This run uses the IHP SG13G2 PDK with a modified .lib file. The gates' delay, capacitance and power values were changed, so the results differ from those of the original IHP SG13G2. The other PDK files (.lef, .gds, wire RC) are unchanged.

### src/rtl/mc_control.sv
// Multi-cycle Moore control unit for the lab CPU: sequences the shared datapath
// through fetch/decode/execute/memory/write-back and counts retired instructions.
module mc_control #(
    parameter int CNT_W = 32
) (
    input  logic             CLK,
    input  logic             RESET,
    input  logic [5:0]       Op,
    input  logic             Zero,
    output logic             PCWrite,
    output logic             PCWriteCond,
    output logic             PCEn,
    output logic             IorD,
    output logic             MemRead,
    output logic             MemWrite,
    output logic             IRWrite,
    output logic             MemtoReg,
    output logic             RegDst,
    output logic             RegWrite,
    output logic             ALUSrcA,
    output logic [1:0]       ALUSrcB,
    output logic [1:0]       ALUOp,
    output logic [1:0]       PCSource,
    output logic [3:0]       State,
    output logic             IllegalOp,
    output logic [CNT_W-1:0] InstRet
);

    localparam logic [3:0] S_FETCH  = 4'd0;
    localparam logic [3:0] S_DECODE = 4'd1;
    localparam logic [3:0] S_MEMADR = 4'd2;
    localparam logic [3:0] S_MEMRD  = 4'd3;
    localparam logic [3:0] S_MEMWB  = 4'd4;
    localparam logic [3:0] S_MEMWR  = 4'd5;
    localparam logic [3:0] S_EXEC   = 4'd6;
    localparam logic [3:0] S_RWB    = 4'd7;
    localparam logic [3:0] S_BRANCH = 4'd8;
    localparam logic [3:0] S_JUMP   = 4'd9;
    localparam logic [3:0] S_ADDIEX = 4'd10;
    localparam logic [3:0] S_ADDIWB = 4'd11;

    localparam logic [5:0] OP_RTYPE = 6'b000000;
    localparam logic [5:0] OP_LW    = 6'b100011;
    localparam logic [5:0] OP_SW    = 6'b101011;
    localparam logic [5:0] OP_BEQ   = 6'b000100;
    localparam logic [5:0] OP_J     = 6'b000010;
    localparam logic [5:0] OP_ADDI  = 6'b001000;

    logic [3:0]       state_q, state_d;
    logic [CNT_W-1:0] instret_q, instret_d;
    logic             op_legal;
    logic             retire;

    // Raw strobes before reset gating
    logic pc_write_raw, mem_read_raw, mem_write_raw, ir_write_raw, reg_write_raw;

    assign op_legal = (Op == OP_RTYPE) || (Op == OP_LW) || (Op == OP_SW) ||
                      (Op == OP_BEQ)   || (Op == OP_J)  || (Op == OP_ADDI);

    always_comb begin
        state_d = S_FETCH;
        case (state_q)
            S_FETCH:  state_d = S_DECODE;
            S_DECODE: begin
                case (Op)
                    OP_LW, OP_SW: state_d = S_MEMADR;
                    OP_RTYPE:     state_d = S_EXEC;
                    OP_BEQ:       state_d = S_BRANCH;
                    OP_J:         state_d = S_JUMP;
                    OP_ADDI:      state_d = S_ADDIEX;
                    default:      state_d = S_FETCH;
                endcase
            end
            S_MEMADR: state_d = (Op == OP_LW) ? S_MEMRD : S_MEMWR;
            S_MEMRD:  state_d = S_MEMWB;
            S_EXEC:   state_d = S_RWB;
            S_ADDIEX: state_d = S_ADDIWB;
            default:  state_d = S_FETCH;
        endcase
    end

    assign retire = (state_q == S_MEMWB)  || (state_q == S_MEMWR) ||
                    (state_q == S_RWB)    || (state_q == S_BRANCH) ||
                    (state_q == S_JUMP)   || (state_q == S_ADDIWB);

    always_comb begin
        instret_d = instret_q;
        if (retire) begin
            instret_d = instret_q + CNT_W'(1);
        end
    end

    always_ff @(posedge CLK or posedge RESET) begin
        if (RESET) begin
            state_q   <= S_FETCH;
            instret_q <= '0;
        end else begin
            state_q   <= state_d;
            instret_q <= instret_d;
        end
    end

    always_comb begin
        pc_write_raw  = 1'b0;
        PCWriteCond   = 1'b0;
        IorD          = 1'b0;
        mem_read_raw  = 1'b0;
        mem_write_raw = 1'b0;
        ir_write_raw  = 1'b0;
        MemtoReg      = 1'b0;
        RegDst        = 1'b0;
        reg_write_raw = 1'b0;
        ALUSrcA       = 1'b0;
        ALUSrcB       = 2'b00;
        ALUOp         = 2'b00;
        PCSource      = 2'b00;
        case (state_q)
            S_FETCH: begin
                mem_read_raw = 1'b1;
                ir_write_raw = 1'b1;
                ALUSrcB      = 2'b01;
                pc_write_raw = 1'b1;
            end
            S_DECODE: ALUSrcB = 2'b11;
            S_MEMADR, S_ADDIEX: begin
                ALUSrcA = 1'b1;
                ALUSrcB = 2'b10;
            end
            S_MEMRD: begin
                mem_read_raw = 1'b1;
                IorD         = 1'b1;
            end
            S_MEMWB: begin
                reg_write_raw = 1'b1;
                MemtoReg      = 1'b1;
            end
            S_MEMWR: begin
                mem_write_raw = 1'b1;
                IorD          = 1'b1;
            end
            S_EXEC: begin
                ALUSrcA = 1'b1;
                ALUOp   = 2'b10;
            end
            S_RWB: begin
                reg_write_raw = 1'b1;
                RegDst        = 1'b1;
            end
            S_BRANCH: begin
                ALUSrcA     = 1'b1;
                ALUOp       = 2'b01;
                PCWriteCond = 1'b1;
                PCSource    = 2'b01;
            end
            S_JUMP: begin
                pc_write_raw = 1'b1;
                PCSource     = 2'b10;
            end
            S_ADDIWB: reg_write_raw = 1'b1;
            default: ;
        endcase
    end

    // Strobes are held low for the whole reset pulse, not just after the next edge
    assign PCWrite   = pc_write_raw  & ~RESET;
    assign MemRead   = mem_read_raw  & ~RESET;
    assign MemWrite  = mem_write_raw & ~RESET;
    assign IRWrite   = ir_write_raw  & ~RESET;
    assign RegWrite  = reg_write_raw & ~RESET;
    assign PCEn      = (pc_write_raw | (PCWriteCond & Zero)) & ~RESET;
    assign IllegalOp = (state_q == S_DECODE) & ~op_legal & ~RESET;
    assign State     = state_q;
    assign InstRet   = instret_q;

endmodule
### config.mk
export PLATFORM = ihp-sg13g2
export DESIGN_NAME = mc_control
export DESIGN_NICKNAME = d
export VERILOG_FILES = /design/src/rtl/mc_control.sv
export SDC_FILE = /design/constraint.sdc
export NUM_CORES = 1
export LEC_CHECK = 0
export BUFFER_PORTS_ARGS = -buffer_cell sg13g2_buf_2
export CORE_MARGIN = 35
export CORE_UTILIZATION = 40
export DETAILED_ROUTE_END_ITERATION = 10
export LIB_FILES = /design/modified/sg13g2_stdcell_typ_1p20V_25C.lib
export PLACE_DENSITY_LB_ADDON = 0.3
export SLEW_MARGIN = 20
export SYNTH_ARGS = -nofsm -noshare
export SYNTH_HDL_FRONTEND = slang
export SYNTH_SLANG_ARGS = --single-unit
### constraint.sdc
create_clock -name CLK -period 3.5 [get_ports CLK]
set_clock_uncertainty 0.1 [all_clocks]
set_input_delay 0.7 -clock CLK [delete_from_list [all_inputs] [get_ports CLK]]
set_output_delay 0.7 -clock CLK [all_outputs]
set_load 0.005 [all_outputs]
### ihp-sg13g2_excerpts/config.mk
# Excerpt of ihp-sg13g2/config.mk
# A value set with ?= is a default, which the design's own settings replace.
export DONT_USE_CELLS += \
sg13g2_lgcp_1 \
sg13g2_sighold \
sg13g2_slgcp_1 \
sg13g2_dfrbp_2
export MIN_ROUTING_LAYER    ?= Metal2
export MAX_ROUTING_LAYER    ?= Metal5
### ihp-sg13g2_excerpts/tech.lef
# Excerpt of ihp-sg13g2/lef/sg13g2_tech.lef
LAYER Metal2
  TYPE ROUTING ;
  DIRECTION VERTICAL ;
  PITCH 0.48 ;
  WIDTH 0.20 ;
END Metal2
LAYER Metal3
  TYPE ROUTING ;
  DIRECTION HORIZONTAL ;
  PITCH 0.42 ;
  WIDTH 0.20 ;
END Metal3
LAYER Metal4
  TYPE ROUTING ;
  DIRECTION VERTICAL ;
  PITCH 0.48 ;
  WIDTH 0.20 ;
END Metal4
LAYER Metal5
  TYPE ROUTING ;
  DIRECTION HORIZONTAL ;
  PITCH 0.42 ;
  WIDTH 0.20 ;
END Metal5
# Excerpt of ihp-sg13g2/lef/sg13g2_stdcell.lef
SITE CoreSite
  CLASS CORE ;
  SIZE 0.48 BY 3.78 ;
END CoreSite
### ihp-sg13g2_excerpts/setRC.tcl
# Excerpt of ihp-sg13g2/setRC.tcl
# kohm/um and pF/um, for estimates until the routed wires are extracted.
set_layer_rc -layer Metal2 -resistance 2.53519E-03 -capacitance 1.69121E-04
set_layer_rc -layer Metal3 -resistance 1.54329E-03 -capacitance 1.82832E-04
set_layer_rc -layer Metal4 -resistance 6.31424E-04 -capacitance 1.66454E-04
set_layer_rc -layer Metal5 -resistance 6.84051E-04 -capacitance 8.57431E-05
set_wire_rc -signal -resistance 2.07259E-03 -capacitance 1.73072E-04
set_wire_rc -clock -resistance 2.48603E-03 -capacitance 1.44812E-04
### ihp-sg13g2_excerpts/modified/cells.lib
/* Modified .lib (not the original IHP SG13G2 values) */
/* Excerpt of the modified library that the flow read. It holds, for a selection of cell families,
   the type with the most instances after synthesis (run 1). It also covers part of the worst setup
   path after layout (run 1). Delay tables are given for some arcs of that path, cut to the rows and
   columns near its slews and loads. Of an arc's conditions, only those that set its delay on the
   path are kept. Further tables are examples, with their first few index points only. Other cells,
   attributes and tables are omitted. */
/* /design/modified/sg13g2_stdcell_typ_1p20V_25C.lib (modified) */
library (sg13g2_stdcell_typ_1p20V_25C) {
  delay_model : table_lookup;
  capacitive_load_unit (1,pf);
  leakage_power_unit : "1pW";
  time_unit : "1ns";
  voltage_unit : "1V";
  nom_voltage : 1.2;
  power_lut_template (POWER_7x7ds1) {
    variable_1 : input_transition_time;
    variable_2 : total_output_net_capacitance;
  }
  lu_table_template (TIMING_DELAY_7x7ds1) {
    variable_1 : input_net_transition;
    variable_2 : total_output_net_capacitance;
  }
  power_lut_template (passive_POWER_7x1ds1) {
    variable_1 : input_transition_time;
  }
  cell (sg13g2_a21oi_1) {
    area : 9.072;
    cell_leakage_power : 132.793;
    pin (Y) {
      direction : "output";
      function : "!((A1*A2)+B1)";
      timing () {
        related_pin : "A1";
        timing_sense : negative_unate;
        timing_type : combinational;
        cell_rise (TIMING_DELAY_7x7ds1) {
          index_1 ("0.0186, 0.0966, 0.174");
          index_2 ("0.001, 0.0234");
          values ( \
            "0.0450338, 0.171555", \
            "0.0697419, 0.202716", \
            "0.0832671, 0.228914" \
          );
        }
      }
    }
    pin (A1) {
      direction : "input";
      capacitance : 0.00277281;
    }
    pin (A2) {
      direction : "input";
      capacitance : 0.00280553;
    }
    pin (B1) {
      direction : "input";
      capacitance : 0.00264803;
    }
  }
  cell (sg13g2_and2_1) {
    area : 9.072;
    cell_leakage_power : 145.867;
    pin (X) {
      direction : "output";
      function : "(A*B)";
      timing () {
        related_pin : "B";
        timing_sense : positive_unate;
        timing_type : combinational;
        cell_fall (TIMING_DELAY_7x7ds1) {
          index_1 ("0.0186, 0.0966, 0.174");
          index_2 ("0.001, 0.0234");
          values ( \
            "0.0829505, 0.159253", \
            "0.131444, 0.209273", \
            "0.163164, 0.242812" \
          );
        }
      }
    }
    pin (A) {
      direction : "input";
      capacitance : 0.0033816;
    }
    pin (B) {
      direction : "input";
      capacitance : 0.00337304;
    }
  }
  cell (sg13g2_buf_1) {
    area : 7.2576;
    cell_leakage_power : 168.785;
    pin (X) {
      direction : "output";
      function : "A";
    }
    pin (A) {
      direction : "input";
      capacitance : 0.00242183;
    }
  }
  cell (sg13g2_buf_2) {
    area : 9.072;
    pin (X) {
      direction : "output";
      function : "A";
      timing () {
        related_pin : "A";
        timing_sense : positive_unate;
        timing_type : combinational;
        cell_rise (TIMING_DELAY_7x7ds1) {
          index_1 ("0.0186, 0.0966, 0.174");
          index_2 ("0.001, 0.0468");
          values ( \
            "0.0644785, 0.145132", \
            "0.107535, 0.189431", \
            "0.135393, 0.218993" \
          );
        }
      }
    }
    pin (A) {
      direction : "input";
      capacitance : 0.00280261;
    }
  }
  cell (sg13g2_dfrbpq_1) {
    area : 48.9888;
    cell_leakage_power : 500.306;
    pin (Q) {
      direction : "output";
      function : "IQ";
      timing () {
        related_pin : "CLK";
        timing_sense : non_unate;
        timing_type : rising_edge;
        cell_rise (TIMING_DELAY_7x7ds1) {
          index_1 ("0.0186, 0.0966");
          index_2 ("0.001, 0.0234");
          values ( \
            "0.142244, 0.201616", \
            "0.176434, 0.236329" \
          );
        }
      }
    }
    pin (CLK) {
      direction : "input";
      capacitance : 0.00335131;
      internal_power () {
        rise_power (passive_POWER_7x1ds1) {
          index_1 ("0.0186, 0.0966");
          values ( \
            "0.0106049, 0.0102341" \
          );
        }
      }
    }
    pin (D) {
      direction : "input";
      capacitance : 0.00171774;
    }
    pin (RESET_B) {
      direction : "input";
      capacitance : 0.00615486;
    }
    ff (IQ,IQN) {
      clear : "RESET_B'";
      clocked_on : "CLK";
      next_state : "D";
    }
  }
  cell (sg13g2_inv_1) {
    area : 5.4432;
    cell_leakage_power : 74.3438;
    pin (Y) {
      direction : "output";
      function : "!(A)";
      timing () {
        related_pin : "A";
        timing_sense : negative_unate;
        timing_type : combinational;
        cell_rise (TIMING_DELAY_7x7ds1) {
          index_1 ("0.0186, 0.0966");
          index_2 ("0.001, 0.0234");
          values ( \
            "0.0240607, 0.0993294", \
            "0.0466051, 0.149033" \
          );
        }
      }
    }
    pin (A) {
      direction : "input";
      capacitance : 0.00329757;
    }
  }
  cell (sg13g2_mux2_1) {
    area : 18.144;
    cell_leakage_power : 221.705;
    pin (X) {
      direction : "output";
      function : "(!S*A0)+(S*A1)";
      timing () {
        related_pin : "A0";
        timing_sense : positive_unate;
        timing_type : combinational;
        cell_fall (TIMING_DELAY_7x7ds1) {
          index_1 ("0.0186, 0.0966, 0.174");
          index_2 ("0.001, 0.0234");
          values ( \
            "0.0981573, 0.173332", \
            "0.130071, 0.206347", \
            "0.154248, 0.232815" \
          );
        }
      }
    }
    pin (A0) {
      direction : "input";
      capacitance : 0.00347569;
    }
    pin (A1) {
      direction : "input";
      capacitance : 0.00360576;
    }
    pin (S) {
      direction : "input";
      capacitance : 0.00631289;
    }
  }
  cell (sg13g2_nand2_1) {
    area : 7.2576;
    cell_leakage_power : 76.3709;
    pin (Y) {
      direction : "output";
      function : "!(A*B)";
      timing () {
        related_pin : "A";
        timing_sense : negative_unate;
        timing_type : combinational;
        cell_rise (TIMING_DELAY_7x7ds1) {
          index_1 ("0.0186, 0.0966, 0.174");
          index_2 ("0.001, 0.0234, 0.039");
          values ( \
            "0.025217, 0.0964149, 0.144407", \
            "0.0485132, 0.143759, 0.193463", \
            "0.060139, 0.181272, 0.236912" \
          );
        }
      }
    }
    pin (A) {
      direction : "input";
      capacitance : 0.00268391;
    }
    pin (B) {
      direction : "input";
      capacitance : 0.00276965;
    }
  }
  cell (sg13g2_nor2_1) {
    area : 7.2576;
    cell_leakage_power : 111.947;
    pin (Y) {
      direction : "output";
      function : "!(A+B)";
      internal_power () {
        related_pin : "B";
        rise_power (POWER_7x7ds1) {
          index_1 ("0.0186, 0.0966");
          index_2 ("0.001, 0.0234");
          values ( \
            "0.00236173, 0.00280347", \
            "0.00227354, 0.00253567" \
          );
        }
      }
    }
    pin (A) {
      direction : "input";
      capacitance : 0.00392248;
    }
    pin (B) {
      direction : "input";
      capacitance : 0.00376559;
    }
  }
  cell (sg13g2_nor4_1) {
    area : 10.8864;
    pin (Y) {
      direction : "output";
      function : "!(A+B+C+D)";
      timing () {
        related_pin : "C";
        timing_sense : negative_unate;
        timing_type : combinational;
        cell_rise (TIMING_DELAY_7x7ds1) {
          index_1 ("0.0186, 0.0966");
          index_2 ("0.001, 0.0234, 0.039");
          values ( \
            "0.115205, 0.430167, 0.646475", \
            "0.143448, 0.460657, 0.677714" \
          );
        }
      }
    }
    pin (A) {
      direction : "input";
      capacitance : 0.00385291;
    }
    pin (B) {
      direction : "input";
      capacitance : 0.00387387;
    }
    pin (C) {
      direction : "input";
      capacitance : 0.00383431;
    }
    pin (D) {
      direction : "input";
      capacitance : 0.00365404;
    }
  }
  cell (sg13g2_o21ai_1) {
    area : 9.072;
    cell_leakage_power : 150.702;
    pin (Y) {
      direction : "output";
      function : "!((A1+A2)*B1)";
      timing () {
        related_pin : "A1";
        timing_sense : negative_unate;
        timing_type : combinational;
        cell_rise (TIMING_DELAY_7x7ds1) {
          index_1 ("0.0186, 0.0966, 0.174");
          index_2 ("0.001, 0.0234");
          values ( \
            "0.0735256, 0.24599", \
            "0.104883, 0.281635", \
            "0.125272, 0.312142" \
          );
        }
      }
    }
    pin (A1) {
      direction : "input";
      capacitance : 0.00289953;
    }
    pin (A2) {
      direction : "input";
      capacitance : 0.00287292;
    }
    pin (B1) {
      direction : "input";
      capacitance : 0.00276028;
    }
  }
  cell (sg13g2_or2_1) {
    area : 9.072;
    cell_leakage_power : 143.619;
    pin (X) {
      direction : "output";
      function : "(A+B)";
      timing () {
        related_pin : "A";
        timing_sense : positive_unate;
        timing_type : combinational;
        cell_rise (TIMING_DELAY_7x7ds1) {
          index_1 ("0.0186, 0.0966, 0.174");
          index_2 ("0.001, 0.0234, 0.039");
          values ( \
            "0.0873684, 0.189629, 0.25695", \
            "0.144972, 0.248043, 0.315447", \
            "0.18212, 0.286539, 0.353879" \
          );
        }
      }
    }
    pin (A) {
      direction : "input";
      capacitance : 0.00259219;
    }
    pin (B) {
      direction : "input";
      capacitance : 0.00241198;
    }
  }
  cell (sg13g2_xnor2_1) {
    area : 14.5152;
    cell_leakage_power : 206.453;
    pin (Y) {
      direction : "output";
      function : "!(A^B)";
      internal_power () {
        related_pin : "B";
        rise_power (POWER_7x7ds1) {
          index_1 ("0.0186, 0.0966");
          index_2 ("0.001, 0.0234, 0.039");
          values ( \
            "0.0124093, 0.0123577, 0.0120762", \
            "0.0118833, 0.0121292, 0.0120694" \
          );
        }
      }
    }
    pin (A) {
      direction : "input";
      capacitance : 0.00601532;
    }
    pin (B) {
      direction : "input";
      capacitance : 0.00544449;
    }
  }
  cell (sg13g2_xor2_1) {
    area : 14.5152;
    pin (X) {
      direction : "output";
      function : "(A^B)";
      timing () {
        related_pin : "A";
        timing_sense : positive_unate;
        timing_type : combinational;
        when : "!B";
        cell_fall (TIMING_DELAY_7x7ds1) {
          index_1 ("0.0186, 0.0966");
          index_2 ("0.001, 0.0234, 0.039");
          values ( \
            "0.146387, 0.249147, 0.308289", \
            "0.194692, 0.299145, 0.358581" \
          );
        }
      }
    }
    pin (A) {
      direction : "input";
      capacitance : 0.00614744;
    }
    pin (B) {
      direction : "input";
      capacitance : 0.0054951;
    }
  }
}
# results with the modified .lib
# == Use of the excerpt's cells after synthesis (run 1) ==
# synth_cell_usage
cell_type,n,area_um2
dfrbpq_1,36,1763.6
xnor2_1,23,333.8
nor2_1,20,145.2
nand2_1,18,130.6
xor2_1,12,174.2
inv_1,9,49.0
buf_1,8,58.1
nor4_1,6,65.3
and2_1,6,54.4
a21oi_1,5,45.4
o21ai_1,3,27.2
buf_2,2,18.1
or2_1,2,18.1
mux2_1,1,18.1
other types (12),51,551.5
total,202,3452.7

# == Cell delays on the worst setup path of the routed design (run 1) ==
# Loads are pin plus wire capacitance. Wire resistance can move a delay away from a plain table lookup.
# layout_launch
kind,input -> output
port_arrival_ns,0.7000
# layout_path_arcs
cell_type,arc,edge_in_out,wire_delay_in_ns,input_slew_ns,fanout,load_pF,cell_delay_ns
buf_2,A->X,fall->fall,0.0001,0.0001,5,0.0257,0.0981
xor2_1,A->X,fall->fall,0.0005,0.0583,1,0.0052,0.1903
mux2_1,A0->X,fall->fall,0.0000,0.0903,1,0.0041,0.1381
and2_1,B->X,fall->fall,0.0000,0.0393,2,0.0096,0.1251
nor4_1,C->Y,fall->rise,0.0001,0.0533,1,0.0035,0.1626
buf_2,A->X,rise->rise,0.0000,0.1476,1,0.0097,0.1416
# layout_path_end
arrival_ns,1.5568
required_ns,2.7000
setup_slack_ns,1.1432

# results with the modified .lib
==> results of run 1 <==
## synthesized netlist by cell type (all sizes together), types with 6 or more instances
| cell | number |
|---|---|
| and2 | 6 |
| nor2 | 20 |
| nor4 | 7 |
| dfrbpq | 36 |
| nand4 | 10 |
| inv | 9 |
| xor2 | 12 |
| buf | 10 |
| xnor2 | 23 |
| nand3 | 9 |
| nand2 | 18 |
| nor3 | 14 |
## metrics by stage
step           hold slack, ns  setup WS (ns)  util [%]
3_3_place_gp            0.194           1.11      50.0
4_1_cts                 0.211           1.14      51.9
5_1_grt                 0.215           1.07      51.9
3_5_place_dp            0.201           1.07      50.0
2_1_floorplan           0.188          0.777         -
6_report                0.205           1.14      51.9
## cell type report
cell class                      count  area [um2]
Sequential cell                    36        1760
Inverter                            9        49.0
Clock inverter                      4        21.8
Clock buffer                        9         131
Timing Repair Buffer               74         650
Fill cell                         454        3880
Multi-Input combinational cell    147        1560
## flip-flops by register name, summed over array words and instances (netlist names)
register	cells
InstRet	32
State	4
## worst register-to-register path, stage delays in order (launching register included)
cell and delay, ns:
dfrbpq_1 0.25, xnor2_1 0.32, nor3_2 0.25, nand3_1 0.42, nor4_1 0.34, xor2_1 0.25
## layer usage
metal | global-route usage [%] | vias up | wire, um
Metal2 | 10.9 | 623 | 4800
Metal4 | 0 | 0 | 61
Metal1 | - | 867 | -
Metal5 | 0 | - | 0
Metal3 | 5.04 | 19 | 2650
## logic make-up (layout without fill, tap and decap cells)
logic type | after synthesis | after routing
flops | 36 | 36
compound gates | 11 | 11
xor+xnor | 35 | 35
simple gates | 100 | 100
mux | 1 | 1
buf+inv | 19 | 96
## how the worst max path moves through the flow
| stage | start | to | slack [ns] | cells past startpoint |
|---|---|---|---|---|
| after floorplan | RESET | IllegalOp | 0.78 | 3 |
| after global placement | RESET | InstRet[25] | 1.11 | 6 |
| after detailed placement | RESET | InstRet[26] | 1.07 | 6 |
| after CTS | Op[2] | IllegalOp | 1.14 | 6 |
| after global routing | Op[2] | IllegalOp | 1.07 | 6 |
| final | Op[2] | IllegalOp | 1.14 | 6 |
## where the power goes
group / total, mW / switching, mW / internal (mW)
Clock: 0.231 / 0.0987 / 0.132
Sequential: 0.591 / 0.0243 / 0.567
Combinational: 0.157 / 0.0730 / 0.0840
Total: 0.979 / 0.196 / 0.782
==> flow_metrics.tcl, run 1 <==
set metrics [dict create \
    grt-ovfl-total 0 \
    instances_no_fill 279 \
    cts_root_buffer "buf_4" \
    stdcell_area_mm2 0.00418 \
    area_delta_synth_final_pct 21.0 \
    cts.sinks 36 \
    synth_cells 202 \
    tns_ns 0 \
    drv_slew 0 \
    ys_top_cells_by_area "dfrbpq_1 (51%), xnor2_1 (9.7%), xor2_1 (5.0%), nor2_1 (4.2%), nand2_1 (3.8%)" \
    critPathBufInv 2 \
    yosysWarnings 1 \
    cap_viol_max_count 0 \
    io_buffers 62 \
    ios 63 \
    synth_compound_area_share_pct 3.10 \
    first_pass_iters 4 \
    ys_ff_latch 36 \
    cp_common_cell "buf_2" \
    synthMuxAreaShare_pct 0.525 \
    hpwl_um 6140 \
    place.gp.congestion 0.499 \
    placed_area_mm2 0.00403 \
    holdPathEnd "InstRet[31]" \
    min_period_ns 2.36 \
    synth_cell_types 26 \
    r2r-end "InstRet[28]" \
    grt_pass1_wl_um 10900 \
    fanout_violations 0 \
    post_cts_resize_count 0 \
    initial_utilization_pct 42.9 \
    synth_ff_type "dfrbpq_1" \
    drive_above_1_share_pct 26.5 \
    synth_top_area_share_pct 51.1 \
    num_rows 23 \
    drcViolationCount 0 \
    cts_buffers 9 \
    die_height_um 163 \
    core_area_mm2 0.00805 \
    crit_path_start_kind "input pin" \
    die_area_mm2 0.0265 \
    hold_viol_final 0 \
    taps 0 \
    reg2reg_depth 5 \
    path_clk_slew_ns 0.05 \
    synth_comb_area_leader "simple AND/OR/NAND/NOR gates" \
    rrSetupSlack_ns 1.44 \
    outcome "complete, no violations" \
    max_freq_mhz 424 \
    worstPathArrival_ns 1.56 \
    routed_wl_um 7510 \
    crit_fanout 5 \
    place_inst 266 \
    critPathCaptureType "primary output" \
    path_class "in2out" \
    critPathTopFamily "simple AND/OR/NAND/NOR gates" \
    grt_pass1_vias 1519 \
    hold_class "reg2reg" \
    cts_tree "done" \
    clk_latency_ns 0.27 \
    ant_nets 0 \
    grt_max_degree 9 \
    setup_viol 0 \
    r2r-start "State[2]" \
    worstHoldPathCells 1 \
    tightest_slew_ns 0.410 \
    synth-xor-area-share_pct 14.7 \
    final_common_cell "buf_2" \
    viasPerCell 5.41 \
    postCtsSetupRepairBufs 0 \
    track_usage_pct 3.83 \
    syn_area_mm2 0.00345 \
    min_from "InstRet[31]" \
    power_mw 0.979 \
    postSynthAreaPerCell_um2 17.1 \
    ctsHoldBuffers 0 \
    htree_levels 3 \
    cts_max_path_buffers 2 \
    synth-seq-area-share_pct 51.1 \
    yosysTopAreaCell "dfrbpq_1" \
    fin_nets 286 \
    peakVddDrop_uv 1100 \
    antenna_found_initial 0 \
    relSlewSlack_pct 83.6 \
    crit_required_ns 2.70 \
    wl_per_cell_um 26.9 \
    cp_cell_sequence "buf_2, xor2_1, mux2_1, and2_1, nor4_1, buf_2" \
    layout_common_cells "buf_2 (62), dfrbpq_1 (36), xnor2_1 (23)" \
    p_per_area_mw_per_mm2 234 \
    rsz0062_at_grt "no" \
    fin_crit_sh_pct 67.3 \
    p_leak_nw 293 \
    antennaDiodeCount 0 \
    slowest_stage "xor2_1" \
    yosys.area_share.simple_pct 27.0 \
    die_x_um 163 \
    vias 1509 \
    synthesis.nets 211 \
    slowest_delay_ns 0.19 \
    drt-initial-drc-count 108 \
]
No activity file was read; power rests on OpenSTA's default activity.
==> inputs of run 2 (changes only) <==
Clock period 3.5 ns to 1.95 ns, I/O delays scaled along.
# results with the modified .lib
==> flow_metrics.tcl, run 2 (synthesized netlist as in run 1, its figures left out) <==
set metrics [dict create \
    antennaDiodeCount 0 \
    cts_root_buffer "buf_4" \
    die_x_um 163 \
    viasPerCell 5.47 \
    place.gp.congestion 0.504 \
    largest_register_ffs 32 \
    place_inst 272 \
    setup_viol 0 \
    area_delta_synth_final_pct 22.6 \
    hold_class "reg2reg" \
    die_area_mm2 0.0265 \
    layout_common_cells "buf_2 (63), dfrbpq_1 (36), xnor2_1 (23)" \
    io_buffers 62 \
    die_height_um 163 \
    drt-initial-drc-count 100 \
    grt-ovfl-total 0 \
    cap_viol_max_count 0 \
    hold_viol_final 0 \
    place_worst_setup_slack_ns 0.138 \
    peakVddDrop_uv 3280 \
    crit_fanout 7 \
    relSlewSlack_pct 86.9 \
    ctsHoldBuffers 0 \
    drive_above_1_share_pct 27.0 \
    tightest_slew_ns 0.328 \
    initial_utilization_pct 42.9 \
    r2r-start "State[3]" \
    crit_required_ns 1.46 \
    p_per_area_mw_per_mm2 418 \
    outcome "complete, no violations" \
    rsz0062_at_grt "no" \
    cts_max_path_buffers 2 \
    fin_ws_ns 0.113 \
    fin_crit_sh_pct 94.2 \
    ios 63 \
    fin_nets 292 \
    final_common_cell "buf_2" \
    holdWs_ns 0.219 \
    nFillCells 475 \
    tns_ns 0 \
    cp-startpoint "State[3]" \
    fanout_violations 0 \
    post-route-util_pct 52.6 \
    ant_nets 0 \
    p_leak_nw 285 \
    min_from "InstRet[12]" \
    core_area_mm2 0.00805 \
    crit_path_start_kind "register" \
    first_pass_iters 4 \
    vias 1558 \
    cts_tree "done" \
    grt_pass1_wl_um 10900 \
    critPathCaptureType "primary output" \
    drv_slew 0 \
    num_rows 23 \
    hpwl_um 6400 \
    track_usage_pct 3.88 \
    htree_levels 3 \
    taps 0 \
    worstPathArrival_ns 1.35 \
    max_freq_mhz 544 \
    wl_per_cell_um 26.9 \
    min_period_ns 1.84 \
    instances_no_fill 285 \
    path_clk_slew_ns 0.05 \
    grt_max_degree 9 \
    antenna_found_initial 0 \
    path_class "reg2out" \
    multi_input_area_mm2 0.00157 \
    grt_pass1_vias 1584 \
    cts.sinks 36 \
    cts_buffers 9 \
    seqCellArea_mm2 0.00176 \
    routed_wl_um 7660 \
    drcViolationCount 0 \
    clk_latency_ns 0.28 \
]
run 2: changes by cell type in the layout (fill, tap and decap cells not counted):
cell and change:
buf_2 +1, inv_1 -1, inv_2 +1, nor3_2 +1
nor3_1 -1, buf_1 +5
run 2: per-stage QoR:
stage | instance area (um2) | power, mW
2_1_floorplan | 3450 | 1.21
3_3_place_gp | 4070 | 1.37
3_5_place_dp | 4070 | 1.37
4_1_cts | 4230 | 1.79
5_1_grt | 4230 | 1.84
6_report | 4230 | 1.77
run 2: layout make-up:
type / instances / share of cell area [%]
clock inverter: 4 / 0.514
multi-input combinational: 147 / 37.1
clock buffer: 9 / 3.09
timing repair buffer: 80 / 16.4
sequential: 36 / 41.7
inverter: 9 / 1.20
run 2: worst paths after layout:
check,end,slack [ns],cells past startpoint
worst max register to register,InstRet[28],0.12,6
worst min-delay path,InstRet[12],0.22,1
min in group asynchronous,InstRet[25],0.36,2
worst max-delay path,RegWrite,0.11,7
worst min register to register,InstRet[12],0.22,1
max in group asynchronous,InstRet[14],0.74,4
run 2: timing repair:
item,in CTS,in global routing
setup buffers,0,0
setup endpoints to repair,0,2
resized for setup,0,1
run 2: power breakdown:
group / internal, mW / switching (mW) / total, mW
Sequential: 1.02 / 0.0386 / 1.06
Combinational: 0.154 / 0.140 / 0.294
Clock: 0.236 / 0.185 / 0.421
Total: 1.41 / 0.364 / 1.77
run 2: worst max-delay path: stages (launching register included):
cell	delay (ns)
dfrbpq_1	0.22
buf_1	0.19
inv_1	0.11
nand2_1	0.19
nor2_1	0.12
nor2_1	0.06
nor2_1	0.08
buf_2	0.11
run 2: routing by layer:
layer | global-route usage (%) | routed length, um
Metal5 | 0 | 0
Metal2 | 10.9 | 4890
Metal4 | 0 | 6
Metal3 | 5.26 | 2760
